[config.mk]
export PLATFORM = ihp-sg13g2
export DESIGN_NAME = instr_fetch_ctrl
export DESIGN_NICKNAME = d
export VERILOG_FILES = /design/src/rtl/fetch_pkg.sv /design/src/rtl/fetch_fifo.sv /design/src/rtl/instr_fetch_ctrl.sv
export SDC_FILE = /design/constraint.sdc
export NUM_CORES = 1
export LEC_CHECK = 0
export ABC_AREA = 1
export BUFFER_PORTS_ARGS = -buffer_cell sg13g2_buf_2
export CAP_MARGIN = 10
export CORE_MARGIN = 20
export CORE_UTILIZATION = 29
export DETAILED_ROUTE_END_ITERATION = 16
export PLACE_DENSITY = 0.53
export SYNTH_ARGS = -nofsm -noshare
export SYNTH_HDL_FRONTEND = slang
export SYNTH_HIERARCHICAL = 1
export SYNTH_SLANG_ARGS = --single-unit
[constraint.sdc]
create_clock -name clk -period 3.1 [get_ports clk]
set_input_delay 0.62 -clock clk [delete_from_list [all_inputs] [get_ports clk]]
set_output_delay 0.62 -clock clk [all_outputs]
set_load 0.03 [all_outputs]
[src/rtl/fetch_pkg.sv]
// Shared types and constants for the instruction fetch controller and its buffer.
package fetch_pkg;

   localparam int unsigned INSTR_BYTES      = 4;
   localparam logic [31:0] DEFAULT_RESET_PC = 32'h0000_0000;

   typedef enum logic [1:0] {
      RUN  = 2'd0,
      HALT = 2'd1,
      ERR  = 2'd2
   } fetch_state_t;

   typedef struct packed {
      logic [31:0] pc;
      logic [31:0] instr;
   } fetch_entry_t;

endpackage

[src/rtl/fetch_fifo.sv]
// Fetched-instruction buffer: circular FIFO of {pc, instr} entries with flush.
module fetch_fifo
   import fetch_pkg::*;
#(
   parameter int unsigned DEPTH = 2
) (
   input  logic                         clk,
   input  logic                         rst_n,
   input  logic                         push,
   input  fetch_entry_t                 push_data,
   input  logic                         pop,
   input  logic                         flush,
   output fetch_entry_t                 head,
   output logic [$clog2(DEPTH+1)-1:0]   count
);

   localparam int unsigned PW = (DEPTH > 1) ? $clog2(DEPTH) : 1;
   localparam int unsigned CW = $clog2(DEPTH + 1);

   fetch_entry_t  mem [DEPTH];
   logic [PW-1:0] rd_ptr;
   logic [PW-1:0] wr_ptr;
   logic [CW-1:0] cnt;

   function automatic logic [PW-1:0] bump(input logic [PW-1:0] p);
      return (p == PW'(DEPTH - 1)) ? '0 : p + PW'(1);
   endfunction

   // Pointers and occupancy; flush discards everything, including a same-cycle push/pop.
   always_ff @(posedge clk or negedge rst_n) begin
      if (!rst_n) begin
         rd_ptr <= '0;
         wr_ptr <= '0;
         cnt    <= '0;
      end else if (flush) begin
         rd_ptr <= '0;
         wr_ptr <= '0;
         cnt    <= '0;
      end else begin
         if (push) wr_ptr <= bump(wr_ptr);
         if (pop)  rd_ptr <= bump(rd_ptr);
         cnt <= cnt + CW'(push) - CW'(pop);
      end
   end

   // Storage carries no reset; the head is only meaningful while count is nonzero.
   always_ff @(posedge clk) begin
      if (push && !flush) mem[wr_ptr] <= push_data;
   end

   assign head  = mem[rd_ptr];
   assign count = cnt;

endmodule

[src/rtl/instr_fetch_ctrl.sv]
// Instruction fetch controller: run/halt/error FSM, fetch pc, credit-based issue
// into a small response buffer, and redirect/flush handling.
module instr_fetch_ctrl
   import fetch_pkg::*;
#(
   parameter logic [31:0] RESET_PC   = DEFAULT_RESET_PC,
   parameter int unsigned FIFO_DEPTH = 2
) (
   input  logic        clk,
   input  logic        rst_n,
   input  logic        fetch_en,
   input  logic        redirect_valid,
   input  logic [31:0] redirect_pc,
   output logic        imem_req,
   output logic [31:0] imem_addr,
   input  logic [31:0] imem_rdata,
   output logic        out_valid,
   input  logic        out_ready,
   output logic [31:0] out_pc,
   output logic [31:0] out_instr,
   output logic        misalign_err
);

   localparam int unsigned CW = $clog2(FIFO_DEPTH + 1);
   localparam int unsigned OW = CW + 1;

   fetch_state_t  state_q, state_d;
   logic [31:0]   fetch_pc_q, fetch_pc_d;
   logic [31:0]   req_pc_q;
   logic          inflight_q;
   logic          err_q, err_d;
   logic          flush;
   logic          push;
   logic          pop;
   logic          credit;
   logic          misaligned;
   logic [CW-1:0] count;
   logic [OW-1:0] occupancy;
   fetch_entry_t  head;
   fetch_entry_t  push_data;

   assign pop        = out_valid & out_ready;
   assign occupancy  = OW'(count) + OW'(inflight_q) - OW'(pop);
   assign credit     = occupancy < OW'(FIFO_DEPTH);
   assign misaligned = redirect_pc[1:0] != 2'b00;

   // Next state, next fetch pc and request issue; any redirect flushes and kills the inflight word.
   always_comb begin
      state_d    = state_q;
      fetch_pc_d = fetch_pc_q;
      err_d      = err_q;
      flush      = 1'b0;
      imem_req   = 1'b0;
      case (state_q)
         RUN, HALT: begin
            if (redirect_valid) begin
               flush = 1'b1;
               if (misaligned) begin
                  state_d = ERR;
                  err_d   = 1'b1;
               end else begin
                  fetch_pc_d = redirect_pc;
                  state_d    = fetch_en ? RUN : HALT;
               end
            end else begin
               state_d = fetch_en ? RUN : HALT;
               if (rst_n && state_q == RUN && fetch_en && credit) begin
                  imem_req   = 1'b1;
                  fetch_pc_d = fetch_pc_q + 32'(INSTR_BYTES);
               end
            end
         end
         default: begin
            state_d = ERR;
         end
      endcase
   end

   always_ff @(posedge clk or negedge rst_n) begin
      if (!rst_n) begin
         state_q    <= RUN;
         fetch_pc_q <= RESET_PC;
         req_pc_q   <= '0;
         inflight_q <= 1'b0;
         err_q      <= 1'b0;
      end else begin
         state_q    <= state_d;
         fetch_pc_q <= fetch_pc_d;
         inflight_q <= imem_req;
         err_q      <= err_d;
         if (imem_req) req_pc_q <= fetch_pc_q;
      end
   end

   assign push      = inflight_q & ~flush;
   assign push_data = '{pc: req_pc_q, instr: imem_rdata};

   fetch_fifo #(
      .DEPTH (FIFO_DEPTH)
   ) u_fifo (
      .clk       (clk),
      .rst_n     (rst_n),
      .push      (push),
      .push_data (push_data),
      .pop       (pop),
      .flush     (flush),
      .head      (head),
      .count     (count)
   );

   assign imem_addr    = fetch_pc_q;
   assign out_valid    = (count != '0) && (state_q != ERR);
   assign out_pc       = out_valid ? head.pc    : '0;
   assign out_instr    = out_valid ? head.instr : '0;
   assign misalign_err = err_q;

endmodule

==> run_results.csv, run 1 <==
group,metric,value,unit
yosys,synthCells,1019,
timing,fin_worst_skew,7.136,ps
run,maxCapViolations,0,
routing,drt-initial-drc-count,247,
clocking,clock-sinks,200,
global_route,grt_max_degree,17,
finish,final_area,0.02142,mm2
yosys,postSynthAreaPerCell,17.56,um2
clocking,cts_root_buf,"buf_8",
routing,finalWirelength,35130,um
timing,period_share,85.67,%
setup_path,critPathRequiredTime,3360,ps
global_route,antenna_found_initial,0,
timing,drv_fanout,1,
placement,hpwl,27650,um
routing,remaining_drc_errors,0,
clocking,insertion_delay,380,ps
routing,viasPerCell,5.244,
power,power,6.652,mW
power,max-vdd-ir-drop,5.010,mV
clocking,cts_setup_buffers,0,
setup_path,cp-start-kind,"flop",
timing,finalSetupTns,0,ps
global_route,track_usage,5.593,%
floorplan,coreArea,0.06003,mm2
timing,rsz0062_at_grt,"no",
placement,dpl_cell_area,0.01987,mm2
timing,slew_headroom,83.96,%
floorplan,initial_utilization,29.80,%
run_status,violations,"max-fanout violations",
clocking,cts-hold-fix-buffers,0,
finish,diodes,0,
timing,slew_violations,0,
placement,placed_cells,1360,
finish,fillCellCount,3907,
yosys,synthFlopType,"dfrbpq_1",
setup_path,cp.arrival,2910,ps
finish,finalNetCount,1480,
finish,drive_above_1_share,16.09,%
global_route,grt_pass1_vias,8238,
timing,worstMarginPinSlew,402.2,ps
setup_path,end_kind,"flop",
timing,min_period,2656,ps
clocking,cts_resized,0,
placement,place.port_buffers,167,
hold_path,hp-class,"reg2reg",
timing,hold_viol,0,
clocking,cts-htree-levels,5,
floorplan,fp.dieH,288.4,um
finish,instances_no_fill,1417,
yosys,ys_seq_area_share,54.77,%
routing,drt-pass1-iter-count,4,
clocking,clkTransAtPathRegs,30,ps
global_route,grt_pass1_wl,54690,um
routing,ant_nets,0,
floorplan,well_tap_count,0,
floorplan,fp.dieW,288.4,um
clocking,max-clock-path-buffers,3,
run_status,status,"finished with violations",
timing,setup_viol,0,
clocking,cts-buffers-inserted,49,
routing,detail_route.wl_per_cell,24.79,um
yosys,ys_ff_latch,200,
floorplan,io_pins,168,
floorplan,rows,64,
clocking,cts_tree,"built",
timing,max_clock_freq,376.5,MHz
power,leakagePower,2510,nW
placement,gp_congestion,0.5297,
setup_path,cp_max_fo,6,
floorplan,die_area,0.08316,mm2
finish,utilization,35.68,%
finish,syn2layout_area_growth,19.73,%
yosys,synth.distinct_cells,27,
global_route,gr-total-overflow,0,
routing,vias,7431,
setup_path,crit_type,"reg2reg",
power,powerDensity,310.6,mW/mm2
yosys,ys_warn_count,4,
yosys,synth_area,0.01789,mm2
-- state kept, by name, indices dropped and copies added (netlist names), 2 cells and up --
register	count
u_fifo/mem	128
imem_addr	32
req_pc_q	32
u_fifo/count	2
state_q	2
-- kinds of logic (layout without fill, tap and decap cells) --
family,after synthesis,count (layout),share of synthesized area [%]
multiplexers,68,68,6.897
AO/OA/AOI/OAI,235,235,12.26
AND/OR/NAND/NOR,325,325,14.48
buffers and inverters,180,451,10.74
flip-flops,200,200,54.77
other,1,128,0.04057
XOR/XNOR,10,10,0.8114
-- routing by layer --
metal	global-route usage, %	vias to the layer above	wire, um
Metal1	-	4114	-
Metal5	0	-	0
Metal3	9.581	27	16550
Metal2	13.12	3290	18340
Metal4	0	0	243
-- placed cells by master, fill, tap and decap left out, drive strengths merged --
master and count:
buf 325, dfrbpq 200, nand2 170, o21ai 162, tiehi 128, inv 126, mux2 68, nor2b 67
nor2 57, a21oi 50, a22oi 12, nand3 11, a21o 11, xnor2 9, nor3 7, nand4 6
nand2b 5, and2 1, xor2 1, nand3b 1
-- synthesized netlist by cell type (6+ instances only) --
| library cell | count | area (um2) |
|---|---|---|
| mux2_1 | 68 | 1234 |
| nand2_1 | 169 | 1227 |
| buf_4 | 6 | 87.09 |
| a21o_1 | 11 | 139.7 |
| xnor2_1 | 9 | 130.6 |
| nand3_1 | 11 | 99.79 |
| a21oi_1 | 50 | 453.6 |
| buf_16 | 12 | 544.3 |
| buf_8 | 19 | 448.2 |
| buf_1 | 22 | 159.7 |
| nor2b_1 | 67 | 607.8 |
| a22oi_1 | 12 | 130.2 |
| nor2_1 | 57 | 413.7 |
| dfrbpq_1 | 200 | 9798 |
| inv_1 | 117 | 636.9 |
| nand4_1 | 6 | 65.32 |
| o21ai_1 | 162 | 1470 |
-- power by group --
group	internal (mW)	switching, mW	total (mW)
logic	0.243	0.315	0.559
clock network	1.54	0.819	2.36
registers	3.66	0.0700	3.73
-- path summary, 6_finish.rpt --
path                                  startpoint          endpoint  slack (ps)  cells after the start
worst max register to register      imem_addr[2]     imem_addr[31]         440                     15
max in group asynchronous                  rst_n      misalign_err        1840                      4
worst min-delay path            u_fifo/mem[0][6]  u_fifo/mem[0][6]         290                      2
min in group asynchronous                  rst_n     imem_addr[16]         490                      1
worst min register to register  u_fifo/mem[0][6]  u_fifo/mem[0][6]         290                      2
worst max-delay path                imem_addr[2]     imem_addr[31]         440                     15
-- critical path, cell delays in order, from the launching register on --
cell and delay (ps):
dfrbpq_1 230, nand3_1 180, nor3_2 160, nand4_1 220
nor3_2 130, nand4_1 210, nor3_2 130, nand4_1 220
nor3_2 170, nand4_1 290, nor3_2 250, nand3_1 120
nand2_1 50, nand3_1 70, nand2_1 50, nand2_1 40
-- cell type report --
type | instances | area, um2 | area share, %
Sequential cell | 200 | 9798 | 45.74
Timing Repair Buffer | 276 | 2326 | 10.86
Inverter | 118 | 655.0 | 3.058
Clock inverter | 8 | 43.55 | 0.2033
Clock buffer | 49 | 1504 | 7.022
Multi-Input combinational cell | 638 | 6164 | 28.78
Tie cell | 128 | 929.0 | 4.337
-- through the flow --
step	hold slack, ps	setup WS (ps)
2_1_floorplan	265.8	776.2
3_3_place_gp	277.1	529.2
3_5_place_dp	280.7	449.0
4_1_cts	291.3	439.8
5_1_grt	297.1	79.19
6_report	286.7	444.2
Note: power is estimated with default switching activity, not from simulation.
==> run 2: changes to the inputs <==
--- a/config.mk
+++ b/config.mk
@@ -12,6 +12,7 @@
 export CORE_UTILIZATION = 29
 export DETAILED_ROUTE_END_ITERATION = 16
 export PLACE_DENSITY = 0.53
+export REMOVE_ABC_BUFFERS = 1
 export SYNTH_ARGS = -nofsm -noshare
 export SYNTH_HDL_FRONTEND = slang
 export SYNTH_HIERARCHICAL = 1
==> run 2 against run 1 <==
- the flow still finishes with violations (max-fanout violations)
- register-to-register slack got worse by 60 ps
- total power rose by 0.11%
- non-clock buffer count fell by 3
- final area barely moved
- die area did not move
- clock skew fell by 2.8 ps
- hold slack barely moved
- sequential share of layout area barely moved
- first-iteration DRC count rose by 8.5%
- global-route usage rose by 0.29 points
- wire length rose by 6.2%
- largest power group unchanged
==> run_results.csv, run 2 (synthesized netlist as in run 1, its figures left out) <==
group,metric,value,unit
hold_path,hp-class,"reg2reg",
clocking,cts_tree,"built",
finish,final_cell_mix,"dfrbpq_1 (200), buf_2 (175), nand2_1 (169), o21ai_1 (162), tiehi (128)",
clocking,clock-sinks,200,
timing,slew_violations,0,
placement,hpwl,29400,um
placement,gp_congestion,0.5433,
timing,period_share,87.72,%
timing,max_clock_freq,367.7,MHz
clocking,clkTransAtPathRegs,30,ps
global_route,gr-total-overflow,0,
clocking,max-clock-path-buffers,3,
routing,remaining_drc_errors,0,
global_route,grt_pass1_wl,56220,um
run_status,status,"finished with violations",
routing,detail_route.wl_per_cell,26.38,um
run,maxCapViolations,0,
floorplan,well_tap_count,0,
floorplan,initial_utilization,29.80,%
routing,ant_nets,0,
placement,place.port_buffers,167,
timing,whs,286.8,ps
finish,finalNetCount,1477,
floorplan,io_pins,168,
global_route,antenna_found_initial,0,
global_route,grt_pass1_vias,8049,
setup_path,cp.arrival,2980,ps
floorplan,fp.dieW,288.4,um
timing,setup_viol,0,
finish,utilization,35.68,%
finish,final_common_cell,"dfrbpq_1",
routing,drt-pass1-iter-count,4,
timing,fin_worst_skew,4.308,ps
routing,drt-initial-drc-count,268,
setup_path,crit_type,"reg2reg",
setup_path,cp_max_fo,6,
finish,syn2layout_area_growth,19.74,%
setup_path,critPathRequiredTime,3360,ps
finish,largest_reg_flops,128,
clocking,cts-htree-levels,5,
finish,drive_above_1_share,16.62,%
finish,largest-register,"u_fifo/mem",
clocking,cts-buffers-inserted,49,
power,power,6.659,mW
floorplan,die_area,0.08316,mm2
routing,finalWirelength,37300,um
setup_path,cp-start-kind,"flop",
floorplan,fp.dieH,288.4,um
floorplan,rows,64,
clocking,cts_resized,0,
global_route,grt_max_degree,17,
timing,rsz0062_at_grt,"no",
global_route,track_usage,5.884,%
floorplan,coreArea,0.06003,mm2
timing,worstMarginPinSlew,651.0,ps
clocking,cts_root_buf,"buf_8",
timing,hold_viol,0,
finish,fillCellCount,3937,
routing,vias,7473,
setup_path,end_kind,"flop",
power,leakagePower,2505,nW
timing,min_period,2719,ps
run_status,violations,"max-fanout violations",
timing,slew_headroom,74.04,%
power,powerDensity,310.9,mW/mm2
timing,drv_fanout,1,
finish,diodes,0,
clocking,insertion_delay,370,ps
power,max-vdd-ir-drop,3.641,mV
routing,viasPerCell,5.285,
==> run 2: changes by cell type in the layout (fill, tap and decap cells not counted), sizes merged <==
cell	before	now
buf	325	322
==> run 2: repair_timing <==
action                                  in CTS  in global routing
setup buffers                                0                  2
endpoints found under the setup margin       0                  3
hold buffers                                 0                  0
==> run 2: power by group <==
part	switching, mW	internal (mW)
Combinational	0.328	0.242
Clock	0.814	1.54
Sequential	0.0718	3.66
==> run 2: layout make-up <==
class / instances / area (um2) / share of cell area (%)
inverters: 118 / 655.0 / 3.058
clock inverters: 8 / 43.55 / 0.2033
flip-flops and latches: 200 / 9798 / 45.74
tie cells: 128 / 929.0 / 4.337
repair buffers: 273 / 2328 / 10.87
multi-input cells: 638 / 6164 / 28.77
clock buffers: 49 / 1504 / 7.022
==> run 2: per-stage QoR <==
step	cell area (um2)	setup WS [ps]	setup TNS, ps	std cells
2_1_floorplan	17550	-1311	-166970	1084
3_3_place_gp	19860	424.6	0	1355
3_5_place_dp	19860	271.8	0	1355
4_1_cts	21400	248.1	0	1412
5_1_grt	21420	97.42	0	1414
6_report	21420	380.6	0	1414
==> run 2: worst max-delay path, stage by stage (launching register included) <==
cell and delay [ps]:
dfrbpq_1 220, nand3_1 210, nor3_2 170, nand4_1 210
nor3_2 140, nand4_1 240, nor3_2 120, nand4_1 230
nor3_2 220, nand4_1 190, buf_2 130, nor3_2 180
nand2_1 110, nand2_1 50, nand3_1 80, nand2b_1 60
o21ai_1 40
==> run 2: metal layers <==
metal   up-vias  routed length (um)  GRT usage (%)
Metal3       35               17320          9.988
Metal2     3329               19870          13.92
Metal5        -                   0              0
Metal1     4109                   -              -
Metal4        0                 110              0
==> run 2: final timing paths <==
kind | from | to | slack [ps] | cells after the start
min reg2reg | u_fifo/mem[0][19] | u_fifo/mem[0][19] | 290 | 2
max reg2reg | imem_addr[2] | imem_addr[30] | 380 | 16
max in group asynchronous | rst_n | u_fifo/rd_ptr | 1740 | 4
max | imem_addr[2] | imem_addr[30] | 380 | 16
min | u_fifo/mem[0][19] | u_fifo/mem[0][19] | 290 | 2
min in group asynchronous | rst_n | req_pc_q[24] | 520 | 1
==> run 3: changes to the inputs <==
==> constraint.sdc (replaced) <==
create_clock -name clk -period 3.1 [get_ports clk]
set_input_delay 0.31 -clock clk [delete_from_list [all_inputs] [get_ports clk]]
set_output_delay 0.31 -clock clk [all_outputs]
set_load 0.03 [all_outputs]
==> run 3 against run 2 <==
- the run still ends with max-fanout violations unresolved
- wire length is 0.28% lower
- largest cell class unchanged
- via count shrank 0.45%
- highest routed layer unchanged
- count of clock-buffer cells in the layout stayed put
- setup slack better by 16 ps
==> run_results.csv, run 3 (synthesized netlist as in run 1, its figures left out) <==
group,metric,value,unit
run,maxCapViolations,0,
floorplan,io_pins,168,
floorplan,coreArea,0.06003,mm2
timing,worstMarginPinSlew,758.8,ps
floorplan,well_tap_count,0,
global_route,grt_pass1_vias,8009,
routing,viasPerCell,5.261,
setup_path,crit_chain,"nand3_1, nor3_2, nand4_1, nor3_2, nand4_1, nor3_2, nand4_1, nor3_2, nand4_1, buf_2, nor3_2, nand2_1, nand2_1, nand3_1, nand2b_1, o21ai_1",
finish,final_cell_mix,"dfrbpq_1 (200), buf_2 (175), nand2_1 (169), o21ai_1 (162), tiehi (128)",
setup_path,r2r-start,"imem_addr[2]",
timing,finalSetupTns,0,ps
power,p_sw_share,17.98,%
global_route,grt_pass1_wl,56200,um
timing,slew_headroom,69.74,%
finish,fillCellCount,3938,
finish,syn2layout_area_growth,19.66,%
timing,max_clock_freq,369.9,MHz
placement,hpwl,29310,um
routing,ant_nets,0,
setup_path,cp-start-kind,"flop",
power,seqPwrFrac,56.2,%
setup_path,reg2reg_slack,400,ps
floorplan,rows,64,
routing,drt-initial-drc-count,287,
setup_path,timing.critical_path.mode_cell,"nor3_2",
run_status,violations,"max-fanout violations",
routing,wl_metal4,401,um
hold_path,hp-class,"in2reg",
timing,hold_viol,0,
power,p_clk_share,35.3,%
hold_path,worstHoldStart,"fetch_en",
clocking,cts-buffers-inserted,49,
clocking,cts_tree,"built",
global_route,grt_max_degree,17,
routing,vias,7439,
timing,period_share,87.20,%
clocking,insertion_delay,380,ps
finish,largest-register,"u_fifo/mem",
power,leakagePower,2502,nW
clocking,cts_resized,0,
run_status,status,"finished with violations",
floorplan,fp.dieW,288.4,um
finish,diodes,0,
setup_path,cp_top_family,"simple AND/OR/NAND/NOR gates",
clocking,clkTransAtPathRegs,30,ps
finish,final_common_cell,"dfrbpq_1",
power,max-vdd-ir-drop,4.819,mV
timing,setup_viol,0,
power,combinationalPowerShare,8.5,%
timing,rsz0062_at_grt,"no",
hold_path,worst_hold_path.endpoint,"state_q[0]",
routing,detail_route.wl_per_cell,26.31,um
timing,min_period,2703,ps
power,powerDensity,310.2,mW/mm2
setup_path,r2r-end,"imem_addr[30]",
timing,whs,58.12,ps
setup_path,worst_path_max_delay_cell,"nand4_1",
setup_path,end_kind,"flop",
clocking,cts-htree-levels,5,
floorplan,initial_utilization,29.80,%
timing,drv_fanout,1,
timing,slew_violations,0,
power,power_switching,1.194,mW
placement,gp_congestion,0.5398,
setup_path,rr_worst_depth,16,
hold_path,hold_path_depth,2,
routing,drt-pass1-iter-count,4,
placement,place.port_buffers,167,
setup_path,cp_max_fo,6,
finish,largest_reg_flops,128,
floorplan,fp.dieH,288.4,um
finish,drive_above_1_share,16.48,%
global_route,gr-total-overflow,0,
clocking,cts_root_buf,"buf_8",
global_route,track_usage,5.897,%
routing,remaining_drc_errors,0,
timing,fin_worst_skew,6.153,ps
setup_path,cp_slowest_stage_delay,250,ps
setup_path,worst-path-buf-inv,1,
routing,metal2_length,19840,um
setup_path,worstSetupPathDepth,16,
power,p_int,5.445,mW
clocking,cts-hold-fix-buffers,0,
setup_path,cp.arrival,2960,ps
setup_path,crit_type,"reg2reg",
setup_path,critPathRequiredTime,3360,ps
routing,finalWirelength,37200,um
finish,finalNetCount,1477,
routing,dr_wl_metal3,16950,um
clocking,max-clock-path-buffers,3,
floorplan,die_area,0.08316,mm2
clocking,clock-sinks,200,
global_route,antenna_found_initial,0,
clocking,cts_setup_buffers,0,
routing,top_layer,"Metal4",
[run 3: worst max-delay path by stage]
stage / endpoint / from
after global routing: imem_addr[28] / imem_addr[2]
after floorplan: u_fifo/mem[0][0] / redirect_valid
after global placement: imem_addr[31] / imem_addr[2]
final: imem_addr[30] / imem_addr[2]
after CTS: imem_addr[30] / imem_addr[2]
after detailed placement: imem_addr[30] / imem_addr[2]
[run 3: power groups by stage]
stage / clock [mW] / combinational [mW] / sequential (mW)
2_1_floorplan: 0 / 0.308 / 3.85
3_3_place_gp: 0 / 0.577 / 3.76
3_5_place_dp: 0 / 0.576 / 3.77
4_1_cts: 2.39 / 0.579 / 3.73
5_1_grt: 2.49 / 0.628 / 3.74
6_report: 2.34 / 0.566 / 3.73
[run 3: cell type report]
type	instances	area (um2)	share of cell area (%)
Inverter	118	655.0	3.060
Clock buffer	49	1504	7.027
Multi-Input combinational cell	638	6164	28.79
Sequential cell	200	9798	45.77
Timing Repair Buffer	273	2313	10.81
Clock inverter	8	43.55	0.2034
Tie cell	128	929.0	4.340
[run 3: stage by stage]
step	area (um2)	setup slack, ps	power [mW]	utilization [%]	cells
after floorplan	17550	-1001	4.154	-	1084
after global placement	19830	395.6	4.340	33.03	1353
after detailed placement	19830	294.8	4.342	33.03	1353
after CTS	21380	267.6	6.700	35.61	1410
after global routing	21410	100.4	6.861	35.66	1414
final	21410	396.7	6.641	35.66	1414
[run 3: routing by layer]
layer / vias up / global-route usage (%)
Metal5: - / 0
Metal4: 0 / 0.08206
Metal3: 36 / 9.839
Metal2: 3289 / 14.09
Metal1: 4114 / -
